### src/rtl/apb_req_arbiter.sv
// Two-requester round-robin front end for the APB master transfer interface.
// One command is owned at a time. It is held on the APB outputs until the
// master reports completion or the timeout expires. Read data, or the
// timeout error, is then returned to the owning requester.
//
// state | meaning
// IDLE  | arbitrate; latch the winning command and grant it
// BUSY  | transfer held on the APB outputs; wait for apb_done or timeout
// DONE  | one-cycle completion pulse to the owner; update last-served
module apb_req_arbiter #(
  parameter int AW      = 9,
  parameter int DW      = 8,
  parameter int TIMEOUT = 16
) (
  input  logic          pclk,
  input  logic          preset,
  input  logic          r0_req,
  input  logic          r0_rw,
  input  logic [AW-1:0] r0_addr,
  input  logic [DW-1:0] r0_wdata,
  output logic          r0_gnt,
  output logic          r0_done,
  output logic [DW-1:0] r0_rdata,
  output logic          r0_err,
  input  logic          r1_req,
  input  logic          r1_rw,
  input  logic [AW-1:0] r1_addr,
  input  logic [DW-1:0] r1_wdata,
  output logic          r1_gnt,
  output logic          r1_done,
  output logic [DW-1:0] r1_rdata,
  output logic          r1_err,
  output logic          transfer,
  output logic          read_write,
  output logic [AW-1:0] apb_write_paddr,
  output logic [DW-1:0] apb_write_data,
  output logic [AW-1:0] apb_read_paddr,
  input  logic [DW-1:0] apb_read_data_out,
  input  logic          apb_done
);

  localparam logic [1:0] ST_IDLE = 2'd0;
  localparam logic [1:0] ST_BUSY = 2'd1;
  localparam logic [1:0] ST_DONE = 2'd2;

  // Last BUSY cycle the counter can reach before the command is aborted.
  localparam logic [7:0] CNT_LAST = 8'(TIMEOUT - 1);

  logic [1:0]          state_q, state_d;
  logic                last_q, last_d;
  logic                owner_q, owner_d;
  logic [7:0]          cnt_q, cnt_d;
  logic                transfer_q, transfer_d;
  logic                rw_q, rw_d;
  logic [AW-1:0]       wpaddr_q, wpaddr_d;
  logic [DW-1:0]       wdata_q, wdata_d;
  logic [AW-1:0]       rpaddr_q, rpaddr_d;
  logic [1:0]          gnt_q, gnt_d;
  logic [1:0]          done_q, done_d;
  logic [1:0]          err_q, err_d;
  logic [1:0][DW-1:0]  rdata_q, rdata_d;

  logic                win;
  logic                sel_rw;
  logic [AW-1:0]       sel_addr;
  logic [DW-1:0]       sel_wdata;

  // Round-robin pick: a lone request wins, a tie goes to whoever was not served last.
  always_comb begin
    if (r0_req && r1_req) win = ~last_q;
    else                  win = r1_req;
    sel_rw    = win ? r1_rw    : r0_rw;
    sel_addr  = win ? r1_addr  : r0_addr;
    sel_wdata = win ? r1_wdata : r0_wdata;
  end

  // Next-state and registered-output computation for the sequencer.
  always_comb begin
    state_d    = state_q;
    last_d     = last_q;
    owner_d    = owner_q;
    cnt_d      = cnt_q;
    transfer_d = transfer_q;
    rw_d       = rw_q;
    wpaddr_d   = wpaddr_q;
    wdata_d    = wdata_q;
    rpaddr_d   = rpaddr_q;
    gnt_d      = 2'b00;
    done_d     = 2'b00;
    err_d      = err_q;
    rdata_d    = rdata_q;

    case (state_q)
      ST_IDLE: begin
        if (r0_req || r1_req) begin
          owner_d      = win;
          gnt_d[win]   = 1'b1;
          transfer_d   = 1'b1;
          rw_d         = sel_rw;
          cnt_d        = 8'd0;
          state_d      = ST_BUSY;
          if (sel_rw) begin
            rpaddr_d = sel_addr;
            wpaddr_d = '0;
            wdata_d  = '0;
          end else begin
            rpaddr_d = '0;
            wpaddr_d = sel_addr;
            wdata_d  = sel_wdata;
          end
        end
      end

      ST_BUSY: begin
        cnt_d = cnt_q + 8'd1;
        // Completion beats the timeout when both land in the same cycle.
        if (apb_done || (cnt_q == CNT_LAST)) begin
          done_d[owner_q]  = 1'b1;
          err_d[owner_q]   = ~apb_done;
          rdata_d[owner_q] = (apb_done && rw_q) ? apb_read_data_out : '0;
          transfer_d       = 1'b0;
          rw_d             = 1'b0;
          wpaddr_d         = '0;
          wdata_d          = '0;
          rpaddr_d         = '0;
          state_d          = ST_DONE;
        end
      end

      ST_DONE: begin
        last_d  = owner_q;
        state_d = ST_IDLE;
      end

      default: state_d = ST_IDLE;
    endcase
  end

  // State and output registers with synchronous reset.
  always_ff @(posedge pclk) begin
    if (preset) begin
      state_q    <= ST_IDLE;
      last_q     <= 1'b1;
      owner_q    <= 1'b0;
      cnt_q      <= 8'd0;
      transfer_q <= 1'b0;
      rw_q       <= 1'b0;
      wpaddr_q   <= '0;
      wdata_q    <= '0;
      rpaddr_q   <= '0;
      gnt_q      <= 2'b00;
      done_q     <= 2'b00;
      err_q      <= 2'b00;
      rdata_q    <= '0;
    end else begin
      state_q    <= state_d;
      last_q     <= last_d;
      owner_q    <= owner_d;
      cnt_q      <= cnt_d;
      transfer_q <= transfer_d;
      rw_q       <= rw_d;
      wpaddr_q   <= wpaddr_d;
      wdata_q    <= wdata_d;
      rpaddr_q   <= rpaddr_d;
      gnt_q      <= gnt_d;
      done_q     <= done_d;
      err_q      <= err_d;
      rdata_q    <= rdata_d;
    end
  end

  assign r0_gnt          = gnt_q[0];
  assign r1_gnt          = gnt_q[1];
  assign r0_done         = done_q[0];
  assign r1_done         = done_q[1];
  assign r0_err          = err_q[0];
  assign r1_err          = err_q[1];
  assign r0_rdata        = rdata_q[0];
  assign r1_rdata        = rdata_q[1];
  assign transfer        = transfer_q;
  assign read_write      = rw_q;
  assign apb_write_paddr = wpaddr_q;
  assign apb_write_data  = wdata_q;
  assign apb_read_paddr  = rpaddr_q;

endmodule

### config.mk
export PLATFORM = asap7
export DESIGN_NAME = apb_req_arbiter
export DESIGN_NICKNAME = d
export VERILOG_FILES = /design/src/rtl/apb_req_arbiter.sv
export SDC_FILE = /design/constraint.sdc
export NUM_CORES = 1
export LEC_CHECK = 0
export BUFFER_PORTS_ARGS = -buffer_cell BUFx2_ASAP7_75t_R
export CAP_MARGIN = 20
export CORE_UTILIZATION = 50
export CORNER = BC
export CTS_CLUSTER_DIAMETER = 25
export CTS_CLUSTER_SIZE = 28
export DETAILED_ROUTE_END_ITERATION = 8
export PLACE_DENSITY = 0.77
export SLEW_MARGIN = 40
export SYNTH_ARGS = -nofsm -noshare
export SYNTH_HDL_FRONTEND = slang
export SYNTH_SLANG_ARGS = --single-unit
### constraint.sdc
# times in ps, capacitances in fF
create_clock -name pclk -period 520 [get_ports pclk]
set_input_delay 26 -clock pclk [delete_from_list [all_inputs] [get_ports pclk]]
set_output_delay 26 -clock pclk [all_outputs]
set_load 0.5 [all_outputs]
==> impl_metrics.tcl, run 1 <==
set metrics [dict create \
    layout.area.seq_um2 18.08 \
    core_um2 91.85 \
    power_density_mw_per_mm2 7557 \
    drc 0 \
    fin_crit_sh_pct 45.65 \
    grt_max_degree 36 \
    timing.rr.start "state_q[1]" \
    wl_per_cell_um 1.744 \
    synthTopCellsByCount "INVx1, DFFHQNx1, AND3x1, OA21x2, NOR2x1" \
    avgSynthCellArea_um2 0.1160 \
    cp-startpoint "state_q[1]" \
    synthTopCellsByArea "DFFHQNx1, OA21x2, AND3x1, NOR2x1, INVx1" \
    period_needed_ps 237.4 \
    vias 3723 \
    netlist.area_leader.share_pct 37.66 \
    yosysWarnings 1 \
    grt-ovfl-total 0 \
    num_antenna_cells 0 \
    worst_pin_slew_ps 162.1 \
    nFillCells 507 \
    power.leakage_nw 35.85 \
    pwr-share-seq_pct 46.7 \
    clockBufferDepth 2 \
    ys_seq_elements 62 \
    synthFlopType "DFFHQNx1" \
    crit_family "compound AO/OA/AOI/OAI gates" \
    path_buf_inv 0 \
    wl_m2_um 368 \
    worstSkewPairLatency_ps 45 \
    multi_input_area_um2 24.71 \
    internal_power_uw 301.3 \
    rows 35 \
    r2r_end "apb_write_data[5]" \
    cts_max_level 3 \
    finalSetupTns_ps 0 \
    ys_types 24 \
    timing.fmax_mhz 4213 \
    netlist_area_um2 48.01 \
    worst_path_max_delay_cell "AO21x2" \
    syn2layout_area_growth_pct 17.70 \
    grt_pass1_vias 3566 \
    start_util_pct 52.27 \
    ant_nets 0 \
    track_usage_pct 8.823 \
    drv_slew 0 \
    power_frac_clock_pct 33.5 \
    clock-sinks 62 \
    nets 541 \
    pre_cts_ws_ps 231.0 \
    yosysSeqAreaShare_pct 37.66 \
    die_width_um 11.80 \
    start_kind "flop" \
    postCtsHoldBufs 0 \
    cp.arrival_ps 282 \
    cts_tree "built" \
    grt_pass1_wl_mm 1.589 \
    cp.required_ps 565 \
    post_cts.repair.setup_buffers 0 \
    hold_class "input port to flop" \
    p_switching_uw 125.7 \
    whs_ps 14.62 \
    crit_fanout 26 \
    cp.depth 5 \
    wl_m3_um 457 \
    rsz0062_at_grt "false" \
    rrSetupSlack_ps 283 \
    hold_viol 0 \
    synthCells 414 \
    m4_length_um 100 \
    die_area_um2 139.2 \
    gp_congestion 0.5278 \
    root_buffer "BUFx2" \
    worst_ir_drop_vdd_mv 3.141 \
    reg2reg_depth 5 \
    p_total_uw 427.1 \
    crit_chain "AND2x4 > OA21x2 > AO21x2 > OA211x2 > AO21x2" \
    max_slew_margin_pct 49.33 \
    combPwrFrac_pct 19.8 \
    drive_gt1_share_pct 39.03 \
    crit_end "apb_write_data[5]" \
    setup_viol 0 \
    dr.pass1.iters 3 \
    final_util_pct 61.52 \
    switching_share_pct 29.45 \
    cp-end-kind "flop" \
    synth.most_common_cell "INVx1" \
    viasPerCell 6.566 \
    synth_fp_nets 463 \
    io_buffers 98 \
    post-synth-top-area-cell "DFFHQNx1" \
    outcome "finished clean" \
    cts_buffers 9 \
    drt-initial-drc-count 89 \
    crit_type "flop to flop" \
    ys_async_sr_fraction_pct 0 \
    setup_ws_ps 282.6 \
    die_h_um 11.80 \
    finalClockSkew_ps 3.727 \
    slowest_delay_ps 61 \
    maxCapViolCount 0 \
    dp_hpwl_um 696.3 \
    cts.clk_slew.worst_paths_ps 26 \
    cts.repair.resized 0 \
    totalWireLength_um 989 \
    crit_path_frequent_cell "AO21x2" \
    pin_count 99 \
    highest_layer "M5" \
]
[worst register-to-register path: stages (launching register included)]
cell	delay (ps)
DFFHQNx1	52
AND2x4	21
OA21x2	35
AO21x2	61
OA211x2	49
AO21x2	18
[sequential cells by signal (all words and copies together), names as in the netlist]
| name | cells |
|---|---|
| state_q | 2 |
| err_q | 2 |
| last_q | 1 |
| r0_rdata | 8 |
| transfer | 1 |
| cnt_q | 8 |
| done_q | 2 |
| apb_read_paddr | 9 |
| apb_write_paddr | 9 |
| read_write | 1 |
| apb_write_data | 8 |
| owner_q | 1 |
| gnt_q | 2 |
| r1_rdata | 8 |
[placed cells by master (no fill, tap or decap), types with 2 or more instances in the layout]
master,instances
BUFx2,108
INVx1,63
DFFHQNx1,62
AND3x1,58
OA21x2,57
NOR2x1,45
OR3x1,21
NAND2x1,19
AO21x1,14
OA211x2,12
OR4x1,8
AOI21x1,6
AND2x2,5
OAI21x1,4
AO21x2,3
INVx3,2
[cell families (layout without fill, tap and decap cells)]
family | Yosys count | count (layout) | share of synthesized area, %
buffers and inverters | 94 | 177 | 10.87
AO/OA/AOI/OAI | 98 | 98 | 21.44
flip-flops | 62 | 62 | 37.66
AND/OR/NAND/NOR | 160 | 160 | 30.03
[how the worst min path moves through the flow]
| stage | startpoint | end | slack (ps) | cells after the start |
|---|---|---|---|---|
| after global placement | r1_rdata[2] | r1_rdata[2] | 48 | 2 |
| after detailed placement | r1_rdata[2] | r1_rdata[2] | 48 | 2 |
| after CTS | apb_read_data_out[0] | r0_rdata[0] | 13 | 5 |
| after global routing | apb_read_data_out[0] | r0_rdata[0] | 13 | 5 |
| final | apb_read_data_out[0] | r0_rdata[0] | 15 | 5 |
| after floorplan | r0_req | read_write | 46 | 3 |
[power by group through the flow]
stage | logic [mW] | registers [mW] | clock network, mW
after floorplan | 0.0721 | 0.203 | 0
after global placement | 0.0839 | 0.207 | 0
after detailed placement | 0.0846 | 0.207 | 0
after CTS | 0.0848 | 0.199 | 0.144
after global routing | 0.0887 | 0.200 | 0.149
final | 0.0847 | 0.199 | 0.143
[layer usage]
layer | global-route usage, % | up-vias
M1 | - | 1520
M3 | 17.33 | 218
M6 | 0 | 0
M2 | 18.46 | 1917
M4 | 3.256 | 68
M7 | 0 | -
M5 | 4.272 | 0
[area by class of cell]
type,count,area share (%)
flip-flops and latches,62,31.99
clock inverters,3,0.4644
multi-input cells,258,43.73
clock buffers,13,2.683
well taps,70,3.612
repair buffers,98,12.64
inverters,63,4.876
[metrics by stage]
step	cell area [um2]	std cells
2_1_floorplan	48.01	414
5_1_grt	56.51	567
4_1_cts	56.51	567
3_5_place_dp	54.73	551
3_3_place_gp	54.73	551
6_report	56.51	567
Note: power is estimated with default switching activity, not from simulation.
==> run 2: changes to the inputs <==
--- a/config.mk
+++ b/config.mk
@@ -7,12 +7,12 @@
 export LEC_CHECK = 0
 export BUFFER_PORTS_ARGS = -buffer_cell BUFx2_ASAP7_75t_R
 export CAP_MARGIN = 20
-export CORE_UTILIZATION = 50
+export CORE_UTILIZATION = 49
 export CORNER = BC
 export CTS_CLUSTER_DIAMETER = 25
 export CTS_CLUSTER_SIZE = 28
 export DETAILED_ROUTE_END_ITERATION = 8
-export PLACE_DENSITY = 0.77
+export PLACE_DENSITY = 0.78
 export SLEW_MARGIN = 40
 export SYNTH_ARGS = -nofsm -noshare
 export SYNTH_HDL_FRONTEND = slang
==> constraint.sdc (replaced) <==
# times in ps, capacitances in fF
create_clock -name pclk -period 195 [get_ports pclk]
set_input_delay 9.75 -clock pclk [delete_from_list [all_inputs] [get_ports pclk]]
set_output_delay 9.75 -clock pclk [all_outputs]
set_load 0.5 [all_outputs]
==> run 2 against run 1 <==
- sequential power rose to 2.6 times the previous value
- sequential share of layout area down 1.4 points
- non-clock buffer count grew 28
- clock power grew to 2.8 times the previous value
- core utilization rose by 0.30 points
- global-route usage decreased by 0.12 points
- largest power group unchanged
==> impl_metrics.tcl, run 2 (synthesized netlist as in run 1, its figures left out) <==
set metrics [dict create \
    outcome "finished clean" \
    grt-ovfl-total 0 \
    whs_ps 1.463 \
    multi_input_area_um2 24.71 \
    grt_pass1_vias 3632 \
    switching_share_pct 27.96 \
    cts_buffers 9 \
    cp-end-kind "flop" \
    ant_nets 0 \
    dr.pass1.iters 2 \
    power.leakage_nw 38.24 \
    p_switching_uw 330.6 \
    track_usage_pct 8.704 \
    syn2layout_area_growth_pct 23.02 \
    layout.area.seq_um2 18.08 \
    drt-initial-drc-count 102 \
    reg2reg_depth 6 \
    power_frac_clock_pct 33.7 \
    crit_chain "AND4x1 > AO31x2 > AO21x2 > BUFx6f > NOR2x1 > OA21x2" \
    crit_type "flop to flop" \
    clock-sinks 62 \
    cts_max_level 3 \
    wl_per_cell_um 1.656 \
    pre_cts_ws_ps 6.539 \
    pin_count 99 \
    setup_ws_ps 5.384 \
    final_common_cell "BUFx2" \
    die_width_um 11.90 \
    rows 36 \
    die_area_um2 141.6 \
    cp.arrival_ps 233 \
    drive_gt1_share_pct 42.18 \
    die_h_um 11.90 \
    period_needed_ps 189.6 \
    grt_pass1_wl_mm 1.583 \
    finalSetupTns_ps 0 \
    core_um2 95.53 \
    fin_crit_sh_pct 97.24 \
    worst_path_max_delay_cell "DFFHQNx1" \
    crit_fanout 14 \
    totalWireLength_um 987 \
    maxCapViolCount 0 \
    cts_tree "built" \
    slowest_delay_ps 52 \
    root_buffer "BUFx2" \
    pwr-share-seq_pct 44.5 \
    drv_slew 0 \
    r2r_end "apb_read_paddr[1]" \
    internal_power_uw 851.8 \
    timing.rr.start "cnt_q[5]" \
    p_total_mw 1.182 \
    finalClockSkew_ps 3.118 \
    grt_max_degree 30 \
    wl_m3_um 458 \
    combPwrFrac_pct 21.8 \
    start_util_pct 50.26 \
    hold_class "input port to flop" \
    drc 0 \
    io_buffers 98 \
    clockBufferDepth 2 \
    gp_congestion 0.5363 \
    dp_hpwl_um 712.1 \
    layout_common_cells "BUFx2, INVx1, DFFHQNx1, AND3x1, OA21x2" \
    nFillCells 529 \
    hold_viol 0 \
    worst_ir_drop_vdd_mv 7.054 \
    max_slew_margin_pct 70.37 \
    nets 569 \
    viasPerCell 6.324 \
    hold_end "r0_rdata[7]" \
    start_kind "flop" \
    cts.clk_slew.worst_paths_ps 23 \
    wl_m2_um 372 \
    worstSkewPairLatency_ps 45 \
    rrSetupSlack_ps 5 \
    m4_length_um 96 \
    min_from "apb_read_data_out[7]" \
    holdPathStages 5 \
    setup_viol 0 \
    num_antenna_cells 0 \
    vias 3769 \
    worst_pin_slew_ps 94.83 \
    timing.fmax_mhz 5274 \
    cp.required_ps 239 \
    rsz0062_at_grt "false" \
    power_density_mw_per_mm2 20020 \
]
## run 2: power by group through the flow
stage	sequential (mW)	clock [mW]	combinational, mW
after global routing	0.528	0.416	0.270
final	0.527	0.398	0.258
after floorplan	0.543	0	0.192
after CTS	0.527	0.400	0.258
after global placement	0.546	0	0.249
after detailed placement	0.546	0	0.251
## run 2: critical path, delay by kind of cell (launching register included)
family,cells,cell delay [ps]
AO/OA/AOI/OAI,3,74
buffers and inverters,1,23
flip-flops,1,52
AND/OR/NAND/NOR,2,36
## run 2: per-stage QoR
stage	cell area (um2)	util (%)	cells
after global routing	59.06	61.83	596
after global placement	56.37	59.00	569
final	59.06	61.83	596
after detailed placement	56.37	59.00	569
after floorplan	48.01	-	414
after CTS	59.06	61.83	596
## run 2: repair_timing
item	in CTS	in global routing
resized for setup	0	0
setup buffers	0	0
hold buffers	12	0
endpoints found under the hold margin	17	0
## run 2: metal layers
metal,vias to the layer above,part of all wire (%),GRT usage [%]
M4,71,9.7,3.008
M5,0,6.0,3.804
M1,1575,-,-
M2,1909,38,19.07
M6,0,0,0
M7,-,0,0
M3,214,46,16.87
## run 2: worst max path at each step
stage                          start                end  slack [ps]
after floorplan           state_q[1]  apb_write_data[5]           9
after global placement      cnt_q[5]  apb_read_paddr[2]          10
after detailed placement    cnt_q[5]  apb_read_paddr[3]           7
after CTS                   cnt_q[5]  apb_read_paddr[4]           8
after global routing        cnt_q[5]  apb_read_paddr[4]         0.5
final                       cnt_q[5]  apb_read_paddr[1]           5
## run 2: final cells by class
cell class | instances | share of cell area (%)
clock buffers | 14 | 2.962
multi-input cells | 258 | 41.84
well taps | 72 | 3.555
repair buffers | 126 | 16.24
clock inverters | 1 | 0.1234
inverters | 63 | 4.666
flip-flops and latches | 62 | 30.61
==> run 3: changes to the inputs <==
--- a/config.mk
+++ b/config.mk
@@ -12,6 +12,7 @@
 export CTS_CLUSTER_DIAMETER = 25
 export CTS_CLUSTER_SIZE = 28
 export DETAILED_ROUTE_END_ITERATION = 8
+export MAX_ROUTING_LAYER = M5
 export PLACE_DENSITY = 0.78
 export SLEW_MARGIN = 40
 export SYNTH_ARGS = -nofsm -noshare
==> run 3 against run 2 <==
- die area unchanged
- core utilization down 0.31 points
- sequential cell count unchanged
- sequential power about the same
- global-route usage up 2.7 points
- total power down 6.5%
- hold slack better by 0.79 ps
- first-iteration DRC count unchanged
- non-clock buffer count up 1
- via count up 2.2%
- combinational power about the same
- critical path type unchanged
==> impl_metrics.tcl, run 3 (synthesized netlist as in run 1, its figures left out) <==
set metrics [dict create \
    outcome "finished clean" \
    power.leakage_nw 37.82 \
    grt-ovfl-total 0 \
    dr.pass1.iters 4 \
    cts_buffers 9 \
    cp-startpoint "cnt_q[5]" \
    final_common_cell "BUFx2" \
    rsz0062_at_grt "false" \
    timing.rr.start "cnt_q[5]" \
    cp.required_ps 239 \
    cts_max_level 3 \
    r2r_end "apb_read_paddr[4]" \
    clock-sinks 62 \
    crit_end "apb_read_paddr[4]" \
    fin_crit_sh_pct 98.26 \
    period_needed_ps 191.6 \
    max_slew_margin_pct 70.38 \
    grt_pass1_vias 3750 \
    drc 0 \
    crit_fanout 14 \
    cts_tree "built" \
    finalSetupTns_ps 0 \
    ant_nets 0 \
    pre_cts_ws_ps 5.707 \
    rows 36 \
    worst_pin_slew_ps 94.79 \
    viasPerCell 6.441 \
    timing.fmax_mhz 5219 \
    nets 570 \
    num_antenna_cells 0 \
    gp_congestion 0.5808 \
    wl_per_cell_um 1.661 \
    maxCapViolCount 0 \
    totalWireLength_um 993 \
    drt-initial-drc-count 102 \
    finalClockSkew_ps 3.662 \
    grt_pass1_wl_mm 1.615 \
    die_h_um 11.90 \
    post_cts.repair.setup_buffers 0 \
    whs_ps 2.251 \
    io_buffers 98 \
    hold_class "input port to flop" \
    clockBufferDepth 2 \
    cp-end-kind "flop" \
    reg2reg_depth 6 \
    start_kind "flop" \
    pin_count 99 \
    track_usage_pct 11.39 \
    layout_common_cells "BUFx2, INVx1, DFFHQNx1, AND3x1, OA21x2" \
    die_width_um 11.90 \
    start_util_pct 50.26 \
    nFillCells 568 \
    vias 3852 \
    drv_slew 0 \
    syn2layout_area_growth_pct 22.41 \
    setup_ws_ps 3.395 \
    rrSetupSlack_ps 3 \
    cp.arrival_ps 235 \
    grt_max_degree 30 \
    cts.clk_slew.worst_paths_ps 26 \
    hold_viol 0 \
    die_area_um2 141.6 \
    drive_gt1_share_pct 42.40 \
    root_buffer "BUFx2" \
    crit_type "flop to flop" \
    setup_viol 0 \
    core_um2 95.53 \
    dp_hpwl_um 712.2 \
    worstSkewPairLatency_ps 44 \
    power_density_mw_per_mm2 18800 \
    worst_ir_drop_vdd_mv 6.430 \
]
-- run 3: cell count changes in the layout (fill, tap and decap cells not counted) --
| cell | before | now |
|---|---|---|
| BUFx4f | 1 | 3 |
| BUFx24 | 1 | 0 |
| INVx3 | 1 | 2 |
| BUFx12 | 2 | 1 |
| BUFx2 | 120 | 121 |
-- run 3: layout make-up --
class | instances | area (um2) | area share (%)
Inverter | 63 | 2.756 | 4.689
Sequential cell | 62 | 18.08 | 30.76
Clock buffer | 14 | 1.312 | 2.233
Timing Repair Buffer | 127 | 9.667 | 16.45
Multi-Input combinational cell | 258 | 24.71 | 42.05
Tap cell | 72 | 2.100 | 3.572
Clock inverter | 2 | 0.1458 | 0.2481
-- run 3: through the flow --
| step | power (mW) | instances | util (%) | cell area [um2] |
|---|---|---|---|---|
| after floorplan | 0.7347 | 414 | - | 48.01 |
| after global placement | 0.7951 | 569 | 59.00 | 56.37 |
| after detailed placement | 0.7968 | 569 | 59.00 | 56.37 |
| after CTS | 1.107 | 595 | 61.29 | 58.55 |
| after global routing | 1.137 | 598 | 61.52 | 58.77 |
| final | 1.105 | 598 | 61.52 | 58.77 |
-- run 3: critical path: stages, from the launching register on --
cell	delay, ps
DFFHQNx1	52
AND4x1	28
AO31x2	22
AO21x2	35
BUFx6f	22
NOR2x1	9
OA21x2	17
-- run 3: worst min path at each step --
stage | from | endpoint | slack (ps) | cells after the start
2_1_floorplan | r0_req | read_write | 30 | 3
3_3_place_gp | preset | read_write | 35 | 2
3_5_place_dp | preset | read_write | 35 | 2
4_1_cts | apb_read_data_out[1] | r0_rdata[1] | 0.03 | 5
5_1_grt | r1_addr[3] | apb_write_paddr[3] | 1 | 4
6_report | r0_addr[3] | apb_write_paddr[3] | 2 | 4
-- run 3: timing repair --
item | in CTS | in global routing
hold endpoints to repair | 15 | 5
gates resized for setup | 0 | 0
hold buffers | 10 | 3
-- run 3: per-layer routing --
| layer | up-vias | share of wire [%] | GRT usage (%) | wire, um |
|---|---|---|---|---|
| M6 | 0 | 0 | - | 0 |
| M1 | 1578 | - | - | - |
| M3 | 243 | 47 | 17.27 | 464 |
| M4 | 69 | 8.8 | 2.603 | 87 |
| M5 | 0 | 6.4 | 3.893 | 64 |
| M2 | 1962 | 38 | 19.07 | 375 |
| M7 | - | 0 | - | 0 |
-- run 3: power breakdown --
group	internal [mW]	switching [mW]	total (mW)
registers	0.509	0.0171	0.526
logic	0.123	0.135	0.258
clock network	0.144	0.177	0.321
